### config.mk
export PLATFORM = asap7
export DESIGN_NAME = dual_skid_stage
export DESIGN_NICKNAME = d
export VERILOG_FILES = /design/src/rtl/dual_skid_stage.sv
export SDC_FILE = /design/constraint.sdc
export NUM_CORES = 1
export LEC_CHECK = 0
export ABC_AREA = 1
export BUFFER_PORTS_ARGS = -buffer_cell BUFx2_ASAP7_75t_R
export CAP_MARGIN = 30
export CORE_ASPECT_RATIO = 1.1
export CORE_UTILIZATION = 45
export CORNER = BC
export CTS_BUF_LIST = BUFx8_ASAP7_75t_R
export DETAILED_ROUTE_END_ITERATION = 6
export GPL_TIMING_DRIVEN = 1
export PLACE_DENSITY = 0.67
export SETUP_SLACK_MARGIN = 20.0
export SLEW_MARGIN = 5
export SYNTH_ARGS = -nofsm -noshare
export SYNTH_HDL_FRONTEND = slang
export SYNTH_SLANG_ARGS = --single-unit
### constraint.sdc
# times in ps, capacitances in fF
create_clock -name CLK -period 310 [get_ports CLK]
set_input_delay 15.5 -clock CLK [delete_from_list [all_inputs] [get_ports CLK]]
set_output_delay 15.5 -clock CLK [all_outputs]
set_load 1 [all_outputs]
### src/rtl/dual_skid_stage.sv
// dual_skid_stage: valid/ready pipeline stage carrying two operand words per
// beat. A one-entry skid register absorbs the beat that arrives in the cycle
// downstream stalls, so in_ready depends only on registered state.
module dual_skid_stage #(
  parameter int unsigned M = 32,
  parameter int unsigned N = 32
) (
  input  logic         CLK,
  input  logic         RST_N,
  input  logic         flush,
  input  logic         in_valid,
  output logic         in_ready,
  input  logic [M-1:0] d1,
  input  logic [N-1:0] d2,
  output logic         out_valid,
  input  logic         out_ready,
  output logic [M-1:0] q1,
  output logic [N-1:0] q2
);

  typedef enum logic [1:0] {
    EMPTY = 2'd0,
    BUSY  = 2'd1,
    FULL  = 2'd2
  } state_e;

  state_e         state_q;
  logic [M-1:0]   main1_q;
  logic [N-1:0]   main2_q;
  logic [M-1:0]   skid1_q;
  logic [N-1:0]   skid2_q;
  logic           in_xfer;
  logic           out_xfer;

  // Handshake flags are pure decodes of the state register.
  always_comb begin
    in_ready  = (state_q != FULL);
    out_valid = (state_q != EMPTY);
    in_xfer   = in_valid & in_ready;
    out_xfer  = out_valid & out_ready;
    q1        = main1_q;
    q2        = main2_q;
  end

  // Occupancy FSM and data movement; flush empties the stage but leaves data untouched.
  always_ff @(posedge CLK or negedge RST_N) begin
    if (!RST_N) begin
      state_q <= EMPTY;
      main1_q <= '0;
      main2_q <= '0;
      skid1_q <= '0;
      skid2_q <= '0;
    end else if (flush) begin
      state_q <= EMPTY;
    end else begin
      unique case (state_q)
        EMPTY: begin
          if (in_xfer) begin
            main1_q <= d1;
            main2_q <= d2;
            state_q <= BUSY;
          end
        end
        BUSY: begin
          if (in_xfer && out_xfer) begin
            main1_q <= d1;
            main2_q <= d2;
          end else if (in_xfer) begin
            skid1_q <= d1;
            skid2_q <= d2;
            state_q <= FULL;
          end else if (out_xfer) begin
            state_q <= EMPTY;
          end
        end
        FULL: begin
          if (out_xfer) begin
            main1_q <= skid1_q;
            main2_q <= skid2_q;
            state_q <= BUSY;
          end
        end
        default: state_q <= EMPTY;
      endcase
    end
  end

endmodule
### After elaboration in Yosys (flattened, before gate mapping)

Cells that the tools add are included.

| word-level totals | value |
|---|---|
| bits in registers | 130 |
| output and inout port bits | 66 |

| operators by class | value |
|---|---|
| bitwise logic cells | 4 |
| reductions and logical operators | 7 |
| equality and inequality tests | 10 |
| muxes and demuxes | 15 |

Operators with widths:

| kind | count |
|---|---|
| two-way mux 32 bit | 6 |
| case mux 32 bit (3 select lines) | 2 |
| two-way mux 2 bit | 6 |
| inequality test 3 bit, second input constant | 3 |
| inequality test 2 bit, second input constant | 4 |
| AND reduction 4 bit | 2 |
| case mux 2 bit (3 select lines) | 1 |
| AND reduction 5 bit | 1 |
| inequality test 4 bit, second input constant | 1 |
| nonzero test 3 bit | 1 |
| bitwise AND 1 bit | 2 |
| == test 2 x 1 -> 1 bit, second input constant | 1 |
| == test 2 bit, second input constant | 1 |
| zero test 2 bit | 1 |
| NOT 1 bit | 2 |
| nonzero test 2 bit | 1 |
| logical AND 1 bit | 1 |

### Longest topological paths before layout

Gate-level depths: netlist of run 1.

| depth | value |
|---|---|
| depth after elaboration | 7 |
| mapped depth | 9 |
| depth with buffers taken out | 6 |

### Worst setup path before layout of run 1

Ideal clock, no wire load.

| path | value |
|---|---|
| kind | flip-flop to flip-flop |
| start point | register state_q[0] |
| end point | register skid1_q[0] |
| path slack | 125.3 ps |
| stages on the path, launching flop included | 7 |
| data arrival time | 169.6 ps |
| period minus slack after synthesis | 184.7 ps |
| cell sequence | DFFASRHQNx1 INVx2 AND4x1 OAI21x1 BUFx3 BUFx3 OAI21x1 |

| on the way | value |
|---|---|
| longest elaborated chain between the ends | 5 |
| elaborated cells between the ends (all ways) | 8 |
| classes of those cells | eq/ne: 2; bitwise: 3; reduce/logical: 3 |

Ends and longest elaborated chain:

| what | RTL line | source |
|---|---|---|
| start: declaration | 27 | `state_e state_q;` |
| start signal: assignment | 48 | `state_q <= EMPTY;` |
| start signal: assignment | 54 | `state_q <= EMPTY;` |
| start signal: assignment | 61 | `state_q <= BUSY;` |
| inequality test 2 bit / nonzero test 2 bit (equally long branches) | 37, 38 |  |
| bitwise AND 1 bit (on tied branches) | 39, 40 |  |
| logical AND 1 bit | 65 | `if (in_xfer && out_xfer) begin` |
| NOT 1 bit (no line) | -- |  |
| AND reduction 4 bit (no line) (*) | -- |  |
| end signal: assignment | 51 | `skid1_q <= '0;` |
| end signal: assignment | 69 | `skid1_q <= d1;` |
| end: declaration | 30 | `logic [M-1:0] skid1_q;` |

Every way passes the cells marked *; elsewhere a longest branch is shown, timed or not.
A chain may end at the register's enable or synchronous reset.

### Worst setup path in the final report of run 1

| path | value |
|---|---|
| start point | register state_q[1] |
| end point | output in_ready |

| on the way | value |
|---|---|
| longest elaborated chain between the ends | 1 |

Ends and longest elaborated chain:

| what | RTL line | source |
|---|---|---|
| inequality test 2 bit | 37 | `in_ready = (state_q != FULL);` |
| end: declaration | 12 | `output logic in_ready,` |

No other way between the ends.

==> results of run 1 <==
-- layout make-up --
| cell class | instances | area, um^2 | share of cell area |
|---|---|---|---|
| clock buffer | 17 | 2.974 | 0.01962 |
| clock inverter | 14 | 1.137 | 0.007504 |
| inverter | 199 | 8.763 | 0.05782 |
| multi-input combinational | 533 | 57.84 | 0.3816 |
| sequential | 130 | 49.28 | 0.3252 |
| tap | 128 | 3.732 | 0.02463 |
| tie | 130 | 5.686 | 0.03752 |
| timing repair buffer | 289 | 22.15 | 0.1461 |
-- cell families after synthesis --
| family | Yosys count | synth area share |
|---|---|---|
| simple gates | 333 | 0.2762 |
| flops | 130 | 0.3988 |
| buf+inv | 264 | 0.1349 |
| other cells | 1 | 0.0003539 |
| compound gates | 200 | 0.1898 |
-- registers in the layout (all words and copies together) (netlist names) --
name     flops
q1          32
q2          32
state_q      2
skid1_q     32
skid2_q     32
-- path summary, 6_finish.rpt --
path | startpoint | endpoint | slack, ps
worst max-delay path | state_q[1] | in_ready | 60
worst min-delay path | d2[27] | skid2_q[27] | 2
worst max register to register | state_q[1] | q2[9] | 72
worst min register to register | q1[18] | q1[18] | 45
max in group asynchronous | RST_N | skid2_q[31] | 221
min in group asynchronous | RST_N | q2[29] | 7
-- power breakdown --
| group | switching [uW] | leakage, uW | internal (uW) |
|---|---|---|---|
| combinational | 558 | 0.0541 | 323 |
| sequential | 53.7 | 0.0147 | 795 |
| clock | 273 | 0.00340 | 272 |
-- through the flow --
stage | total power [uW] | util | hold WS, ps | cells
floorplan | 1552 | - | -1.404 | 1057
global placement | 1701 | 0.5053 | 30.46 | 1275
detailed placement | 1711 | 0.5053 | 30.69 | 1275
CTS | 2290 | 0.5562 | 0.05063 | 1440
global route | 2361 | 0.5562 | 0.2102 | 1440
finish | 2275 | 0.5562 | 1.855 | 1440
-- cells in the mapped netlist, types with 4 or more instances --
master	number
NAND2x2	4
DFFASRHQNx1	130
OAI21x1	195
BUFx12f	6
BUFx2	13
BUFx6f	19
INVx2	4
NAND3x1	64
INVx1	195
BUFx3	17
NAND2x1	258
BUFx4f	7
-- layer usage --
metal / track usage / vias to the layer above
M1: - / 3415
M7: 0 / -
M2: 0.1964 / 4768
M4: 0.02735 / 94
M5: 0.02711 / 0
M6: 0 / 0
M3: 0.1861 / 448
-- critical path, cell delays in order (launching register included) --
cell and delay [ps]:
DFFASRHQNx1 67, INVx2 15, NAND2x2 16, BUFx6f 44, BUFx2 28
==> results.md, run 1 <==
* Post-route setup slack at 59.67 ps
* Critical Path Fanout Max at between 60 and 70
* Syn Std Cell Area at 123.6 um^2
* Die height at 19.38 um
* First-pass GRT wire length at 4031 um
* # diodes at 0
* RD Place Congestion at roughly 0.54
* Port Buffers at 134
* Wirelength per Cell at 1.713 um
* Post-DP Area at about 140 um^2
* Hold Crit Class: input port to register
* TritonCTS clock tree: built
* Hold Path Depth at 5
* Worst Skew at 2.443 ps
* Final #Nets at 1,369
* Post-layout min period at roughly 250 ps
* # fillers at between 1,500 and 2,000
* Resize count post-CTS at 0
* Setup WS pre-CTS at 77.71 ps
* Worst setup SP type: register
* RSZ-0062 raised after global routing: false
* Fin area at 151.6 um^2
* Final hold violations at 0
* Maximum Capacitance Violations at 0
* CP Capture Type: output port
* DIE WIDTH at 17.80 um
* Crit Path Category: register to output port
* CTS sink count at 130
* Most frequent cells in the layout: BUFx2, NAND2x1, INVx1, OAI21x1
* Std-Cell Rows at 64
* Gr usage total at 0.08953
* Slew HR at 0.4693
* Status: complete, no violations
* Setup violations, final at 0
* DR WL M4 at 219 um
* Ys async rst share at 1.000
* CP arrival at approximately 230 ps
* Vias/cell at 6.059
* Uppermost layer routed: M5
* Pin count of the biggest net entering global routing at between 60 and 70
* Detailed Routing Iterations Pass 1 at 4
* Antenna viol nets, final at 0
* Die area at 345.0 um^2
* Worst Max-Slew Pin Slew at 169.8 ps
* Overflow left after global routing at 0
* Syn. warnings at 1
* DRT iter0 DRCs at 116
* PwrDens at 15,010 nW/um^2
* Area contributors post-synth: DFFASRHQNx1, OAI21x1, NAND2x1
* Hold-fix buffers at CTS at 134
* Effective utilization at floorplan at 0.4536
* Peak supply drop at 0.004178 V
* Area delta synth->final at 22.64%
* Reg2Reg Depth at 7
* Clock tree buffer depth at 2
* Period utilisation layout at 0.8075
* Io pins at ~140
* Vias in the first global route at approximately 8,300
* Clk slew on worst S/H paths at 14 ps
* CTS H-tree lvls at 4
* Fraction of layout cells with a size suffix above 1 at 0.2546
* Fin. max-slew vios at 0
* Vias at 8,725
* Wirelength, routed at 2466 um
* FF+latch count, synth at 130
* WL M3 at 1256 um
* Pleak at 0.07225 uW
* Dpl hpwl at 1578 um
* Synth Flop Type: DFFASRHQNx1
* Largest area contributor in the netlist: DFFASRHQNx1
* Drt drc at 0
* Clock latency on the worst-skew pair at 48 ps
* # Post-CTS Setup Buffers at 0
* Core Area at 272.5 um^2
* DRT M2 WL at between 900 and 1000 um
* Crit path required time at 295 ps
* Syn Area/Cell at 0.1332 um^2
* Fin Setup TNS at 0 ps
* Fmax at 3995 MHz
* Synth unique cells at 22
* Most common cell after layout, fill and taps aside: BUFx2
* Synth Instances at 928
* Yosys top cell area share at 0.3988
* Sequential-to-total area share from yosys stat at 0.3988
* Root buf cell: BUFx8
* Cts bufs inserted at 17
(Power assumes the default switching activity.)
==> run 2, diff against run 1 <==
Clock period 310 ps to 240 ps, I/O delays scaled along.
==> results.md, run 2 (same netlist as run 1, synthesis figures left out) <==
* Pleak at 0.07699 uW (+6.6%)
* Std-Cell Rows at 64 (unchanged)
* Cts bufs inserted at 17 (unchanged)
* Peak supply drop at 0.005906 V (+41%)
* Area delta synth->final at 27.80%
* DRT iter0 DRCs at 83 (-28%)
* Antenna viol nets, final at 0 (unchanged)
* CP arrival at 288 ps (+53 ps)
* Detailed Routing Iterations Pass 1 at 3 (-1)
* # diodes at 0 (unchanged)
* DRT M2 WL at 934 um (+3.2%)
* Core Area at 272.5 um^2 (unchanged)
* Fmax at ~4100 MHz
* Status: finished, violations left
* First-pass GRT wire length at 4184 um (+3.8%)
* Pin count of the biggest net entering global routing at 65 (-3.0%)
* Slowest stage cell on the critical path: DFFASRHQNx1
* Final Non-Filler Cells at 1,504 (+4.4%)
* Vias at 9,031 (+3.5%)
* Overflow left after global routing at 0 (unchanged)
* Period utilisation layout at 1.021
* Final #Nets at 1,432 (+4.6%)
* CP Capture Type: register
* Slew HR at 0.3803 (-0.08908)
* WL M3 at 1307 um (+4.1%)
* RSZ-0062 raised after global routing: false
* Post-layout min period at 245.0 ps
* Fin. max-slew vios at 0 (unchanged)
* Worst Skew at 3.662 ps (+1.220 ps)
* CTS sink count at 130 (unchanged)
* Port Buffers at 134 (unchanged)
* Clk slew on worst S/H paths at 14 ps (about the same)
* Vias/cell at 6.005 (-0.90%)
* Failing checks: negative setup slack
* Cells along the critical path: BUFx3 -> AO31x2 -> BUFx24 -> NAND3x1 -> NAND2x1
* Vias in the first global route at 8,629 (+4.4%)
* CP peak stage delay at 56 ps (-12 ps)
* Die area at 345.0 um^2 (unchanged)
* Crit Path Category: register to register
* DR WL M4 at 223 um (+1.8%)
* Maximum Capacitance Violations at 0 (unchanged)
* Final hold violations at 0 (unchanged)
* Final Util at 0.5796 (+0.02338)
* Root buf cell: BUFx8
* PwrDens at 18,990 nW/um^2 (+26%)
* Clock latency on the worst-skew pair at 49 ps (about the same)
* Gr usage total at 0.09244 (+0.002918)
* Most common cell after layout, fill and taps aside: BUFx2
* Most frequent cells in the layout: BUFx2, NAND2x1, INVx1, OAI21x1
* Critical Path Fanout Max at 64 (-3.0%)
* Die height at 19.38 um (unchanged)
* Worst path bufs/invs at 2 (-1)
* Drt drc at 0 (unchanged)
* Worst Max-Slew Pin Slew at 198.3 ps (+28.51 ps)
* Worst setup SP type: register
* DIE WIDTH at 17.80 um (unchanged)
* Post-route setup slack at -4.964 ps (-64.63 ps)
* Fraction of layout cells with a size suffix above 1 at 0.2900 (+0.03540)
* Placed cells at 1,286 (+0.86%)
* Dpl hpwl at 1639 um (+3.9%)
* Wirelength, routed at 2548 um (+3.3%)
* Clock tree buffer depth at 2 (unchanged)
* Hold Crit Class: input port to asynchronous set/reset pin
* Setup violations, final at 11 (+11)
* Crit-path leading delay family: flip-flops
* Wirelength per Cell at 1.694 um (-1.1%)
* TritonCTS clock tree: built
* # fillers at 1,500 (-2.7%)
* Io pins at 135 (unchanged)
* RD Place Congestion at 0.5447 (+1.3%)
* CTS H-tree lvls at 4 (unchanged)
* Effective utilization at floorplan at 0.4536 (unchanged)
* Crit path required time at 283 ps (-12 ps)
-- run 2: cell count changes in the layout (fill, tap and decap cells not counted), sizes merged --
cell,previous run,this run
BUF,306,369
CKINVDC,0,2
INV,213,212
-- run 2: per-layer routing --
metal,part of all wire,global-route usage,vias up
M2,0.37,0.2083,4925
M6,0,0,0
M3,0.51,0.1918,476
M4,0.088,0.02488,88
M1,-,-,3542
M7,0,0,-
M5,0.033,0.02596,0
-- run 2: path summary, 6_finish.rpt --
check	slack (ps)	from	endpoint	cells past startpoint
worst min-delay path	0.3	RST_N	q2[26]	4
max in group asynchronous	181	RST_N	skid1_q[10]	4
worst max-delay path	-5	state_q[1]	q1[8]	5
worst min register to register	45	q1[21]	q1[21]	3
worst max register to register	-5	state_q[1]	q1[8]	5
min in group CLK	2	d1[21]	skid1_q[21]	5
-- run 2: through the flow --
| step | power (uW) | TNS (ps) | instance area, um^2 | hold WS (ps) | setup slack [ps] |
|---|---|---|---|---|---|
| floorplan | 2004 | 0 | 129.2 | -4.904 | 55.26 |
| CTS | 3017 | 0 | 157.8 | 0.02425 | 25.42 |
| detailed placement | 2229 | 0 | 139.6 | 27.05 | 20.76 |
| finish | 2999 | -34.52 | 157.9 | 0.2664 | -4.964 |
| global route | 3109 | 0 | 157.9 | 0.2712 | 24.48 |
| global placement | 2217 | 0 | 139.6 | 27.03 | 23.85 |
-- run 2: power breakdown --
part / switching, uW / total [uW] / internal (uW)
Sequential: 67.3 / 1090 / 1030
Combinational: 733 / 1180 / 448
Clock: 367 / 724 / 357
Total: 1170 / 3000 / 1830
-- run 2: layout make-up --
class | count | area [um^2] | area share
Tap cell | 128 | 3.732 | 0.02363
Clock inverter | 15 | 1.720 | 0.01089
Sequential cell | 130 | 49.28 | 0.3120
Multi-Input combinational cell | 533 | 57.84 | 0.3662
Inverter | 199 | 8.763 | 0.05548
Timing Repair Buffer | 352 | 27.94 | 0.1769
Tie cell | 130 | 5.686 | 0.03600
Clock buffer | 17 | 2.974 | 0.01883
-- run 2: what timing repair did --
action                                  4_1_cts  5_1_grt
hold buffers                                184        0
setup buffers                                 1        1
gates resized for setup                       0        1
endpoints found under the setup margin        6       45
endpoints found under the hold margin       168        0
-- run 2: worst reg2reg max path, stage delays in order (launching register included) --
cell	delay (ps)
DFFASRHQNx1	56
BUFx3	25
AO31x2	19
BUFx24	26
NAND3x1	103
NAND2x1	10
